[src/rtl/spi_ram_pkg.sv]
// Constants and FSM state type shared by the SPI-to-RAM writer and the
// program/data RAM wrapper.
package spi_ram_pkg;

    localparam int ADDR_W      = 15;
    localparam int DEPTH_WORDS = 20480;
    localparam int LEN_W       = 17;

    typedef enum logic [1:0] {
        ST_IDLE,
        ST_FILL,
        ST_WRITE,
        ST_DONE
    } state_e;

endpackage

[src/rtl/spi_word_packer.sv]
// Packs received bytes little-endian into a 32-bit word and tracks which
// byte lanes have been filled since the last clear.
module spi_word_packer (
    input  logic        clk,
    input  logic        reset,
    input  logic        clear,
    input  logic        byte_in,
    input  logic [7:0]  byte_data,
    output logic [31:0] word,
    output logic [3:0]  be,
    output logic        full
);

    logic [1:0]  lane_q, lane_d;
    logic [31:0] word_q, word_d;
    logic [3:0]  be_q,   be_d;

    always_comb begin
        // NOTE: every next-state value defaults to its register so no path infers a latch.
        lane_d = lane_q;
        word_d = word_q;
        be_d   = be_q;
        if (clear) begin
            lane_d = '0;
            word_d = '0;
            be_d   = '0;
        end else if (byte_in) begin
            word_d[{lane_q, 3'b000} +: 8] = byte_data;
            be_d[lane_q]                  = 1'b1;
            lane_d                        = lane_q + 2'd1;
        end
    end

    always_ff @(posedge clk) begin
        // NOTE: sequential state uses non-blocking assignments only.
        if (reset) begin
            lane_q <= '0;
            word_q <= '0;
            be_q   <= '0;
        end else begin
            lane_q <= lane_d;
            word_q <= word_d;
            be_q   <= be_d;
        end
    end

    assign word = word_q;
    assign be   = be_q;
    // The byte presented now would complete the word.
    assign full = (lane_q == 2'd3);

endmodule

[src/rtl/spi_rx_ram_writer.sv]
// Streams SPI receive bytes into the program/data RAM as packed 32-bit words,
// starting at a programmed word address for a programmed byte count.
module spi_rx_ram_writer
    import spi_ram_pkg::*;
#(
    parameter int ADDR_W      = spi_ram_pkg::ADDR_W,
    parameter int DEPTH_WORDS = spi_ram_pkg::DEPTH_WORDS,
    parameter int LEN_W       = spi_ram_pkg::LEN_W
) (
    input  logic              clk,
    input  logic              reset,
    input  logic              start,
    input  logic [ADDR_W-1:0] base_addr,
    input  logic [LEN_W-1:0]  len_bytes,
    input  logic [7:0]        rx_data,
    input  logic              rx_valid,
    output logic              rx_ready,
    input  logic              ram_ready,
    output logic [ADDR_W-1:0] address,
    output logic [3:0]        byteenable,
    output logic              chipselect,
    output logic              write,
    output logic [31:0]       writedata,
    output logic              busy,
    output logic              done,
    output logic              wrapped
);

    state_e            state_q,   state_d;
    logic [ADDR_W-1:0] addr_q,    addr_d;
    logic [LEN_W-1:0]  rem_q,     rem_d;
    logic              wrapped_q, wrapped_d;

    logic        accept;
    logic        pk_clear;
    logic        pk_full;
    logic [31:0] pk_word;
    logic [3:0]  pk_be;

    assign accept = (state_q == ST_FILL) && rx_valid;

    spi_word_packer u_packer (
        .clk       (clk),
        .reset     (reset),
        .clear     (pk_clear),
        .byte_in   (accept),
        .byte_data (rx_data),
        .word      (pk_word),
        .be        (pk_be),
        .full      (pk_full)
    );

    always_comb begin
        state_d   = state_q;
        addr_d    = addr_q;
        rem_d     = rem_q;
        wrapped_d = wrapped_q;
        pk_clear  = 1'b0;
        unique case (state_q)
            ST_IDLE: begin
                if (start) begin
                    wrapped_d = 1'b0;
                    if (len_bytes == '0) begin
                        state_d = ST_DONE;
                    end else begin
                        state_d  = ST_FILL;
                        addr_d   = base_addr;
                        rem_d    = len_bytes;
                        pk_clear = 1'b1;
                    end
                end
            end
            ST_FILL: begin
                if (accept) begin
                    if (rem_q != '0) rem_d = rem_q - LEN_W'(1);
                    if (pk_full || rem_q == LEN_W'(1)) state_d = ST_WRITE;
                end
            end
            ST_WRITE: begin
                if (ram_ready) begin
                    // Depth is not a power of two, so the wrap is an explicit compare.
                    if (addr_q == ADDR_W'(DEPTH_WORDS - 1)) begin
                        addr_d    = '0;
                        wrapped_d = 1'b1;
                    end else begin
                        addr_d = addr_q + ADDR_W'(1);
                    end
                    pk_clear = 1'b1;
                    state_d  = (rem_q == '0) ? ST_DONE : ST_FILL;
                end
            end
            ST_DONE: state_d = ST_IDLE;
            default: state_d = ST_IDLE;
        endcase
    end

    always_ff @(posedge clk) begin
        if (reset) begin
            state_q   <= ST_IDLE;
            addr_q    <= '0;
            rem_q     <= '0;
            wrapped_q <= 1'b0;
        end else begin
            state_q   <= state_d;
            addr_q    <= addr_d;
            rem_q     <= rem_d;
            wrapped_q <= wrapped_d;
        end
    end

    // The RAM port carries zeros whenever this block does not own it.
    assign chipselect = (state_q == ST_WRITE);
    assign write      = chipselect;
    assign address    = addr_q;
    assign byteenable = chipselect ? pk_be   : 4'h0;
    assign writedata  = chipselect ? pk_word : 32'h0;
    assign rx_ready   = (state_q == ST_FILL);
    assign busy       = (state_q == ST_FILL) || (state_q == ST_WRITE);
    assign done       = (state_q == ST_DONE);
    assign wrapped    = wrapped_q;

endmodule

[config.mk]
export PLATFORM = ihp-sg13g2
export DESIGN_NAME = spi_rx_ram_writer
export DESIGN_NICKNAME = d
export VERILOG_FILES = /design/src/rtl/spi_ram_pkg.sv /design/src/rtl/spi_word_packer.sv /design/src/rtl/spi_rx_ram_writer.sv
export SDC_FILE = /design/constraint.sdc
export NUM_CORES = 1
export LEC_CHECK = 0
export BUFFER_PORTS_ARGS = -buffer_cell sg13g2_buf_2
export CAP_MARGIN = 0
export CORE_MARGIN = 20
export CORE_UTILIZATION = 26
export DETAILED_ROUTE_END_ITERATION = 10
export GPL_TIMING_DRIVEN = 0
export PLACE_DENSITY_LB_ADDON = 0.1
export SLEW_MARGIN = 20
export SYNTH_ARGS = -nofsm -noshare
export SYNTH_HDL_FRONTEND = slang
export SYNTH_SLANG_ARGS = --single-unit
[constraint.sdc]
create_clock -name clk -period 2.9 [get_ports clk]
set_clock_uncertainty 0.05 [all_clocks]
set_input_delay 0 -clock clk [delete_from_list [all_inputs] [get_ports clk]]
set_output_delay 0 -clock clk [all_outputs]
set_load 0.03 [all_outputs]
* Word-level counts from Yosys, hierarchy flattened
Cells that the tools add are included.
** Storage, ports and cells
- Word-level logic and storage cells :: 74
- Input bits :: 45
- Register bits after elaboration :: 73
- Output and inout bits :: 57
** Operators by class
- Bitwise gates (word level) :: 1
- Muxes and demuxes :: 30
- Reductions and logical operators :: 15
- Shift-type cells :: 2
- Equality and inequality tests :: 13
- $lt $le $gt $ge :: 2
- $add $sub $neg :: 4
** Operator list (number)
- 17-bit 2-to-1 mux :: 4
- 15-bit 2-to-1 mux :: 4
- 17-bit logical NOT :: 2
- 17-bit case mux with 2 select lines :: 1
- 32-bit bitwise mux :: 1
- 32-bit 2-to-1 mux :: 1
- 8-bit by 7-bit variable shift with 32-bit output (first input constant) :: 1
- 8-bit by 7-bit variable part select with 32-bit output :: 1
- 15-bit case mux with 2 select lines :: 1
- 17-bit by 1-bit equality test with 1-bit output (second input constant) :: 1
- 17-bit nonzero test :: 1
- 17-bit by 1-bit subtractor with 17-bit output (second input constant) :: 1
- 15-bit by 1-bit adder with 15-bit output (second input constant) :: 1
- 15-bit equality test (second input constant) :: 1
- 2-bit 2-to-1 mux :: 6
- 4-bit AND reduction :: 3
- 2-bit by 1-bit inequality test with 1-bit output (second input constant) :: 4
- 2-bit case mux with 4 select lines :: 1
- 1-bit 2-to-1 mux :: 7
- 5-bit negation with 7-bit output :: 1
- 2-bit equality test (second input constant) :: 3
- 2-bit inequality test (second input constant) :: 3
- 5-bit AND reduction :: 1
- 4-bit 2-to-1 mux :: 1
- 12 further kinds :: 16

* Longest topological paths before layout
Gate-level depths: netlist (run 1).
- Word-level depth :: 5
- Gate-level depth with buffers :: 11
- Gate-level depth less buffers :: 6

* By module
From an unflattened synthesis (run 1), not the netlist that was laid out.
** Second synthesis, totals
- Cell total of the unflattened synthesis :: 531
- Area, all modules :: 8066.4 um^2
** By module, submodules not included
- spi_rx_ram_writer :: cells each 377, seq. area each 1714.6 um^2, instances 1, area each 5003.7 um^2
- spi_word_packer :: cells each 154, seq. area each 1861.6 um^2, instances 1, area each 3062.7 um^2

* Least setup slack after synthesis (run 1)
Ideal clock, no wire load.
- Kind :: flip-flop to flip-flop
- Start :: register state_q[1]
- End :: register u_packer.be_q[3], in the netlist u_packer.be[3]
- Slack :: 1.521 ns
- Setup time :: 0.122 ns
- Stages on the path, launching flop included :: 12
- Arrival :: 1.207 ns
- Data required time :: 2.728 ns
- Buffers on the path :: 5
- Period minus slack after synthesis :: 1.379 ns
- Cells stage by stage :: dfrbpq_1 buf_8 nand2b_1 buf_8 inv_4 nor4_2 a21o_1 buf_8 nand2b_2 buf_8 buf_16 a21oi_2
** Between the ends
- Longest elaborated chain between the ends :: 3
- Elaborated cells between the ends (all ways) :: 6
- Those cells by class :: eq/ne: 2; mux: 1; reduce/logical: 3
** RTL lines
- from (decl) :: RTL line spi_rx_ram_writer.sv:29 : state_e state_q, state_d;
- from (signal assigned) :: RTL line spi_rx_ram_writer.sv:104 : state_q <= state_d;
- 2-bit equality test or 2-bit logical NOT (tied branches) :: RTL line spi_rx_ram_writer.sv:59 : unique case (state_q)
- 1-bit case mux with 2 select lines :: RTL line spi_rx_ram_writer.sv:59
- 2-bit OR reduction (no source line)
- to (signal assigned) :: RTL line spi_word_packer.sv:39 : be_q <= '0;
- to (signal assigned) :: RTL line spi_word_packer.sv:43 : be_q <= be_d;
- to (decl) :: RTL line spi_word_packer.sv:16 : logic [3:0] be_q, be_d;
Several ways; a longest one is shown, not always the timed one.
A chain may end at the register's enable or synchronous reset.

* Worst setup path in the final report (run 1)
- Start :: register state_q[1]
- End :: register u_packer.word_q[31], in the netlist u_packer.word[31]
** Between the ends
- Longest elaborated chain between the ends :: 3
- Elaborated cells between the ends (all ways) :: 6
- Those cells by class :: eq/ne: 2; mux: 1; reduce/logical: 3
** RTL lines
- 2-bit equality test or 2-bit logical NOT (tied branches) :: RTL line spi_rx_ram_writer.sv:59
- 1-bit case mux with 2 select lines :: RTL line spi_rx_ram_writer.sv:59
- 2-bit OR reduction (no source line)
- to (signal assigned) :: RTL line spi_word_packer.sv:42 : word_q <= word_d;
- to (decl) :: RTL line spi_word_packer.sv:15 : logic [31:0] word_q, word_d;
Several ways; a longest one is shown, not always the timed one.

==> results.md, run 1 <==
- Status: complete, but fails checks
- Failing checks: fanout limit
- Share of cells above drive strength 1: 19.2%
- Max H-tree Level: 4
- Most frequent cells in the layout: 106 x buf_2, 87 x nand2_1, 73 x dfrbpq_1, 73 x tiehi, 62 x buf_1
- CTS Buf Count: 17
- GR Overflow Total: 0
- Largest net degree at the start of global routing: 17
- I/O pin total: 102
- Largest area contributor in the netlist: dfrbpq_1
- Die height: 217 um
- Synthesis-to-layout area growth: 38.7%
- Final hold violation count: 0
- Peak VDD IR: 4.20 mV
- Final setup margin: 323 ps
- Row Count: 46
- Setup tns final: 0 ps
- Vias in the first global route: 4953
- Root buffer cell: buf_8
- Post-CTS Resized: 0
- Crit end category: register
- Startpoint Class: register
- Worst Hold Class: in2reg
- Global-route wire length before repair: 35.0 mm
- DRC viols: 0
- Post-CTS Setup Inserts: 0
- Fin crit period: 2580 ps
- Initial antenna violation count: 0
- Tapcell Cnt: 0
- Inst Count DP: 759
- Final Non-Filler Cells: 825
- DRT antenna net count: 0
- TritonCTS clock tree: done
- CTS Buffer Depth: 2
- Initial Util: 26.5%
- Final Power: 3.32 mW
- Fin. max-slew vios: 0
- RSZ-0062 raised after global routing: no
- Nets@finish: 865
- Final setup viols: 0
- Area of the core: 30600 um^2
- Top cells by area, synth: dfrbpq_1 44%, nand2_1 7.8%, a21oi_1 6.8%
- Antenna diodes: 0
- Commonest non-fill, non-tap cell in the layout: buf_2
- Synth unique cells: 34
- DR iter-0 viols: 153
- Die ar.: 46900 um^2
- Least-Margin Pin Slew: 523 ps
- Yosys warning count: 1
- Filler cells: 2036
- Worst-path fanout max: 8
- Register clock-pin slew on the reported worst setup and hold paths: 30 ps
- Total wire length: 22.5 mm
- Slew headroom: 79.1%
- Fmax: 388 MHz
- Critical Path RT: 3020 ps
- Clock Sinks: 73
- DRT Pass-1 Iters: 4
- Max-fanout violation count: 1
- Hold Buf Count CTS: 42
- Register area: 3580 um^2
- Avg WL per Cell: 27.3 um
- Via count: 4552
- Max-cap violations: 0
- Pwr dens: 295 nW/um^2
- GR Util All Layers: 6.60%
- Period utilization: 88.9%
- Crit Path Category: reg2reg
- Die width: 217 um
- IO buf count: 100
- Post-DP HPWL: 17.7 mm
- Routability cong.: 0.525
- Flop2flop setup slack: 320 ps
- Register area share after synthesis: 44.1%
- Synth Cell Area: 8110 um^2
- Worst skew pair latency: 300 ps
- CP Data Arrival Time: 2690 ps
- Static leakage: 1270 nW
- Multi-input logic area: 3910 um^2
- Cell count after synthesis: 554
- Post-synth top area share: 44.1%
- Pre-CTS setup slack: 322 ps
- Vias per inst: 5.52
- FF+latch count, synth: 73
- Mean Syn Cell Area: 14.6 um^2
-- sequential cells by signal, summed over array words and instances (netlist names) --
name	flops
address	15
state_q	2
u_packer.word	32
wrapped	1
u_packer.be	4
rem_q	17
u_packer.lane_q	2
-- layer usage --
metal	track usage, %	vias to the layer above	routed length, um
Metal1	-	2421	-
Metal2	16.3	2074	12000
Metal3	10.6	57	10200
Metal4	0.0934	0	311
Metal5	0	-	0
-- worst paths after layout --
path / startpoint / to / cells past startpoint
min reg2reg: u_packer.be[0] / u_packer.be[0] / 2
max reg2reg: state_q[1] / u_packer.word[31] / 15
min: rx_valid / u_packer.lane_q[0] / 4
max: state_q[1] / u_packer.word[31] / 15
-- power breakdown --
| group | switching [mW] | internal (mW) |
|---|---|---|
| Clock | 0.371 | 0.832 |
| Sequential | 0.0435 | 1.46 |
| Combinational | 0.366 | 0.249 |
| Total | 0.780 | 2.54 |
-- stage by stage --
| step | utilization, % | cell area, um^2 | hold slack [ps] |
|---|---|---|---|
| 2_1_floorplan | - | 8640 | 51.9 |
| 3_3_place_gp | 31.2 | 9540 | 174 |
| 3_5_place_dp | 31.9 | 9780 | 172 |
| 4_1_cts | 36.7 | 11300 | 5.62 |
| 5_1_grt | 36.7 | 11300 | 18.5 |
| 6_report | 36.7 | 11300 | 23.2 |
-- logic make-up after synthesis --
logic type | Yosys count | share of synthesized area (%)
compound gates | 149 | 19.1
simple gates | 263 | 28.2
xor+xnor | 1 | 0.179
buf+inv | 64 | 7.60
flops | 73 | 44.1
other cells | 1 | 0.0894
mux | 3 | 0.671
-- final cells by class --
class | count | share of cell area, %
Clock inverter | 7 | 0.338
Timing Repair Buffer | 175 | 16.3
Buffer | 45 | 4.51
Sequential cell | 73 | 31.8
Clock buffer | 17 | 6.66
Multi-Input combinational cell | 416 | 34.8
Inverter | 19 | 0.967
Tie cell | 73 | 4.71
-- worst max-delay path, cell delays in order (launching register included) --
cell and delay [ps]:
dfrbpq_1 180, buf_8 70, buf_1 180, nand2b_1 130, buf_8 90, inv_4 30
nor4_2 350, a21o_1 220, buf_8 80, buf_1 210, nand2b_2 120, buf_8 100
buf_1 200, buf_16 130, buf_1 190, a21oi_2 100
-- cell usage after synthesis --
| cell type | count |
|---|---|
| a21oi_1 | 61 |
| nor4_1 | 9 |
| dfrbpq_1 | 73 |
| nor2b_1 | 5 |
| nand2b_1 | 19 |
| inv_1 | 18 |
| a221oi_1 | 7 |
| a21o_1 | 12 |
| nor4_2 | 2 |
| buf_8 | 4 |
| nand4_1 | 10 |
| inv_4 | 1 |
| mux2_1 | 3 |
| buf_1 | 29 |
| tiehi | 1 |
| a21oi_2 | 21 |
| buf_4 | 4 |
| nand2b_2 | 1 |
| nand3b_1 | 6 |
| and4_1 | 2 |
| and2_1 | 43 |
| nor3_1 | 22 |
| a22oi_1 | 3 |
| and3_1 | 2 |
| or4_1 | 3 |
| o21ai_1 | 45 |
| buf_16 | 2 |
| nand2_1 | 87 |
| or3_1 | 1 |
| buf_2 | 6 |
| nand3_1 | 12 |
| or2_1 | 5 |
| nor2_1 | 34 |
| xor2_1 | 1 |
Note: power is estimated with default switching activity, not from simulation.
==> run 2, diff against run 1 <==
- CTS_BUF_LIST: default -> sg13g2_buf_4
==> results.md, run 2 (synthesized netlist as in run 1, its figures left out) <==
- Status: complete, but fails checks
- Failing checks: fanout limit
- Final Non-Filler Cells: 826 (+0.12%)
- Commonest non-fill, non-tap cell in the layout: buf_2
- Post-DP HPWL: 17.7 mm (unchanged)
- Via count: 4578 (+0.57%)
- Critical Path RT: 3020 ps (about the same)
- Clock Sinks: 73 (unchanged)
- CP Data Arrival Time: 2670 ps (-20 ps)
- Max H-tree Level: 4 (unchanged)
- Crit end category: register
- DR iter-0 viols: 148 (-3.3%)
- Row Count: 46 (unchanged)
- Area of the core: 30600 um^2 (unchanged)
- Design area: 10800 um^2 (-4.3%)
- Max-fanout violation count: 1 (unchanged)
- Flop2flop setup slack: 350 ps (+30 ps)
- DRT antenna net count: 0 (unchanged)
- Final hold violation count: 0 (unchanged)
- DRT Pass-1 Iters: 4 (unchanged)
- Fin. max-slew vios: 0 (unchanged)
- Worst skew pair latency: 300 ps (about the same)
- Vias per inst: 5.54 (+0.45%)
- Fin util: 35.2% (-1.6 points)
- Total wire length: 22.5 mm (-0.35%)
- Peak VDD IR: 2.86 mV (-32%)
- Nets@finish: 866 (+0.12%)
- GR Overflow Total: 0 (unchanged)
- Initial antenna violation count: 0 (unchanged)
- Fmax: 392 MHz (+1.1%)
- Slew headroom: 79.0% (-0.17 points)
- DRC viols: 0 (unchanged)
- Die width: 217 um (unchanged)
- Avg WL per Cell: 27.2 um (-0.47%)
- Worst-path fanout max: 8 (unchanged)
- Most frequent cells in the layout: 106 x buf_2, 87 x nand2_1, 73 x dfrbpq_1, 73 x tiehi, 62 x buf_1
- Root buffer cell: buf_4
- Period utilization: 87.9% (-0.99 points)
- Vias in the first global route: 4956 (+0.061%)
- RSZ-0062 raised after global routing: no
- Inst Count DP: 759 (unchanged)
- Area after DPL: 9780 um^2 (unchanged)
- Fin crit period: 2550 ps (-28.6 ps)
- Setup tns final: 0 ps (unchanged)
- Synthesis-to-layout area growth: 32.7%
- Post-CTS Setup Inserts: 0 (unchanged)
- Antenna diodes: 0 (unchanged)
- CTS Buffer Depth: 2 (unchanged)
- Share of cells above drive strength 1: 19.1% (-0.023 points)
- Pwr dens: 241 nW/um^2 (-18%)
- Static leakage: 1280 nW (+1.1%)
- CTS Buf Count: 17 (unchanged)
- Least-Margin Pin Slew: 527 ps (+4.23 ps)
- GR Util All Layers: 6.55% (-0.043 points)
- Crit Path Category: reg2reg
- Register clock-pin slew on the reported worst setup and hold paths: 50 ps (+20 ps)
- Max reg flops: 32 (unchanged)
- Tapcell Cnt: 0 (unchanged)
- Die height: 217 um (unchanged)
- Max-cap violations: 0 (unchanged)
- Global-route wire length before repair: 34.9 mm (-0.21%)
- Die ar.: 46900 um^2 (unchanged)
- Routability cong.: 0.525 (unchanged)
- IO buf count: 100 (unchanged)
- Largest net degree at the start of global routing: 17 (unchanged)
- Startpoint Class: register
- Final setup viols: 0 (unchanged)
- Filler cells: 2076 (+2.0%)
- I/O pin total: 102 (unchanged)
- Initial Util: 26.5% (unchanged)
- TritonCTS clock tree: done
- Worst Hold Class: in2reg
## run 2: cell count changes in the layout (fill, tap and decap cells not counted)
cell / before / now
buf_16: 18 / 2
buf_8: 5 / 4
buf_4: 4 / 21
dlygate4sd3_1: 42 / 43
## run 2: worst paths after layout
| kind | cells past startpoint | to | startpoint |
|---|---|---|---|
| max | 15 | u_packer.word[15] | state_q[1] |
| min | 4 | rem_q[0] | reset |
| max reg2reg | 15 | u_packer.word[15] | state_q[1] |
| min reg2reg | 2 | u_packer.be[0] | u_packer.be[0] |
## run 2: repair_timing
| item | CTS | global route |
|---|---|---|
| gates resized for setup | 0 | 0 |
| hold buffers | 43 | 0 |
| endpoints found under the hold margin | 67 | 0 |
## run 2: per-stage QoR
step / total power, mW / hold slack, ps / setup slack (ps)
2_1_floorplan: 1.88 / 51.9 / 1520
3_3_place_gp: 2.06 / 174 / 1300
3_5_place_dp: 2.09 / 172 / 322
5_1_grt: 2.73 / 39.1 / 124
4_1_cts: 2.62 / 42.5 / 301
6_report: 2.60 / 26.1 / 351
## run 2: cell type report
class | instances | area (um^2) | area share [%]
flip-flops and latches | 73 | 3580 | 33.2
inverters | 19 | 109 | 1.01
multi-input cells | 416 | 3910 | 36.3
clock inverters | 7 | 38.1 | 0.354
plain buffers | 45 | 508 | 4.72
tie cells | 73 | 530 | 4.92
repair buffers | 176 | 1850 | 17.2
clock buffers | 17 | 247 | 2.29
## run 2: power breakdown
part,switching [mW],internal (mW)
Clock,0.262,0.221
Combinational,0.364,0.249
Sequential,0.0435,1.46
Total,0.670,1.93
## run 2: critical path, stage by stage (launching register included)
cell and delay [ps]:
dfrbpq_1 190, buf_8 70, buf_1 170, nand2b_1 130, buf_8 90, inv_4 30, nor4_2 340, a21o_1 220
buf_8 80, buf_1 210, nand2b_2 120, buf_8 100, buf_1 190, buf_16 130, buf_1 200, a21oi_2 90
## run 2: metal layers
| metal | track usage [%] | wire length (um) |
|---|---|---|
| Metal2 | 15.8 | 11800 |
| Metal3 | 10.8 | 10300 |
| Metal4 | 0.0934 | 421 |
| Metal5 | 0 | 21 |
==> run 3, diff against run 2 <==
- CAP_MARGIN: 0 -> default
- CTS_BUF_LIST: sg13g2_buf_4 -> default
- RECOVER_POWER: default -> 25
==> results.md, run 3 (synthesized netlist as in run 1, its figures left out) <==
- Die width: 217 um (unchanged)
- Die ar.: 46900 um^2 (unchanged)
- Filler cells: 2040 (-1.7%)
- IO buf count: 100 (unchanged)
- Peak VDD IR: 4.15 mV (+45%)
- Initial antenna violation count: 0 (unchanged)
- Antenna diodes: 0 (unchanged)
- Worst Hold Class: in2reg
- Worst skew pair latency: 300 ps (about the same)
- WHS Path Cells: 4 (unchanged)
- Max-cap violations: 0 (unchanged)
- Inst Count DP: 759 (unchanged)
- Fin crit period: 2580 ps (+33.3 ps)
- Largest net degree at the start of global routing: 17 (unchanged)
- Least-Margin Pin Slew: 523 ps (-4.19 ps)
- GR Overflow Total: 0 (unchanged)
- Worst r2r dst: u_packer.word[31]
- Nets@finish: 865 (-0.12%)
- Row Count: 46 (unchanged)
- Most frequent cells in the layout: 87 x nand2_1, 84 x buf_2, 84 x buf_1
- DRT Pass-1 Iters: 4 (unchanged)
- R2R Path Start: state_q[1]
- Multi-input logic area: 3910 um^2 (-0.14%)
- I/O pin total: 102 (unchanged)
- Final Non-Filler Cells: 825 (-0.12%)
- DRT antenna net count: 0 (unchanged)
- Total wire length: 22.5 mm (+0.21%)
- Final setup viols: 0 (unchanged)
- Hold EP: u_packer.lane_q[0]
- Initial Util: 26.5% (unchanged)
- Vias in the first global route: 4953 (-0.061%)
- Pwr dens: 296 nW/um^2 (+23%)
- DR iter-0 viols: 143 (-3.4%)
- CTS Buf Count: 17 (unchanged)
- Slowest cell on crit path: nor4_2
- Post-DP HPWL: 17.7 mm (unchanged)
- Hold path start: rx_valid
- Period utilization: 89.0% (+1.1 points)
- Area of the core: 30600 um^2 (unchanged)
- CTS Buffer Depth: 2 (unchanged)
- DRC viols: 0 (unchanged)
- TritonCTS clock tree: done
- Register area: 3580 um^2 (unchanged)
- Failing checks: fanout limit
- Routability cong.: 0.525 (unchanged)
- Critical Path RT: 3020 ps (about the same)
- Setup tns final: 0 ps (unchanged)
- Vias per inst: 5.52 (-0.34%)
- Post-CTS Setup Inserts: 0 (unchanged)
- Via count: 4557 (-0.46%)
- Static leakage: 1270 nW (-0.99%)
- Worst-path fanout max: 8 (unchanged)
- Path depth of the worst reg2reg path: 15 (unchanged)
- GR Util All Layers: 6.60% (+0.043 points)
- Root buffer cell: buf_8
- Avg WL per Cell: 27.3 um (+0.33%)
- Status: complete, but fails checks
- Synthesis-to-layout area growth: 38.1%
- CP cell instances: buf_8 -> buf_1 -> nand2b_1 -> buf_8 -> inv_1 -> nor4_2 -> a21o_1 -> buf_8 -> buf_1 -> nand2b_2 -> buf_8 -> buf_1 -> buf_16 -> buf_1 -> a21oi_2
- Commonest non-fill, non-tap cell in the layout: nand2_1
- Clock Sinks: 73 (unchanged)
- Startpoint Class: register
- Final hold violation count: 0 (unchanged)
- Global-route wire length before repair: 35.0 mm (+0.21%)
- Metal2 wire length: 12.1 mm (+2.5%)
- Tapcell Cnt: 0 (unchanged)
- Minimum hold slack: 22.3 ps (-3.81 ps)
- Crit Path Category: reg2reg
- Flop2flop setup slack: 320 ps (-30 ps)
- Crit end category: register
- Routed wl Metal3: 10.1 mm (-1.4%)
- Die height: 217 um (unchanged)
- Fmax: 387 MHz (-1.3%)
- Metal4 wire len: 300 um (-29%)
- Max reg flops: 32 (unchanged)
- Share of cells above drive strength 1: 16.2% (-2.9 points)
- Max incr delay on CP: 330 ps (about the same)
- Slew headroom: 79.1% (+0.17 points)
- Max-fanout violation count: 1 (unchanged)
- Max H-tree Level: 4 (unchanged)
- Fin. max-slew vios: 0 (unchanged)
- Register clock-pin slew on the reported worst setup and hold paths: 30 ps (-20 ps)
- CP Data Arrival Time: 2700 ps (+30 ps)
- RSZ-0062 raised after global routing: no
==> run 3: cell count changes in the layout (fill, tap and decap cells not counted) <==
cell,change
buf_1,+22
buf_2,-22
buf_4,-17
buf_16,+16
a21oi_1,+1
a21oi_2,-1
buf_8,+1
dlygate4sd3_1,-1
inv_1,+1
inv_4,-1
==> run 3: repair_timing <==
action | in CTS | in global routing
hold buffers | 42 | 0
resized for setup | 0 | 0
endpoints found under the setup margin | 0 | 0
hold endpoints to repair | 66 | 0
==> run 3: metal layers <==
layer / track usage (%) / vias up / part of all wire [%]
Metal4: 0.0934 / 5 / 1.3
Metal1: - / 2418 / -
Metal5: 0 / - / 0.19
Metal3: 10.6 / 52 / 45
Metal2: 16.3 / 2082 / 54
==> run 3: through the flow <==
stage               total power, mW  utilization, %  cell area (um^2)  worst slack [ps]
floorplan                      1.88               -              8640              1520
global placement               2.06            31.2              9540              1300
detailed placement             2.09            31.9              9780               322
CTS                            3.34            36.7             11300               305
global route                   3.46            36.6             11200               100
finish                         3.31            36.6             11200               318
==> run 3: cell type report <==
cell class	count	share of cell area (%)
plain buffers	45	4.52
clock buffers	17	6.69
clock inverters	7	0.340
inverters	19	0.923
multi-input cells	416	34.9
flip-flops and latches	73	31.9
tie cells	73	4.73
repair buffers	175	16.0
==> run 3: critical path: cells and delay by family (launching register included) <==
family | cells | cell delay [ps]
buffers and inverters | 10 | 1300
AND/OR/NAND/NOR | 3 | 580
AO/OA/AOI/OAI | 2 | 310
flip-flops | 1 | 180
==> run 3: how the worst max path moves through the flow <==
stage,from,endpoint,slack [ps]
after global placement,state_q[1],u_packer.word[10],1300
after CTS,state_q[1],u_packer.word[31],300
after detailed placement,state_q[1],u_packer.word[13],320
after global routing,state_q[1],u_packer.word[21],100
final,state_q[1],u_packer.word[31],320
after floorplan,state_q[1],u_packer.be[3],1520
==> run 3: power breakdown <==
part / switching [mW] / total (mW) / internal, mW
registers: 0.0430 / 1.50 / 1.46
clock network: 0.371 / 1.20 / 0.832
logic: 0.363 / 0.605 / 0.241
total: 0.778 / 3.31 / 2.54
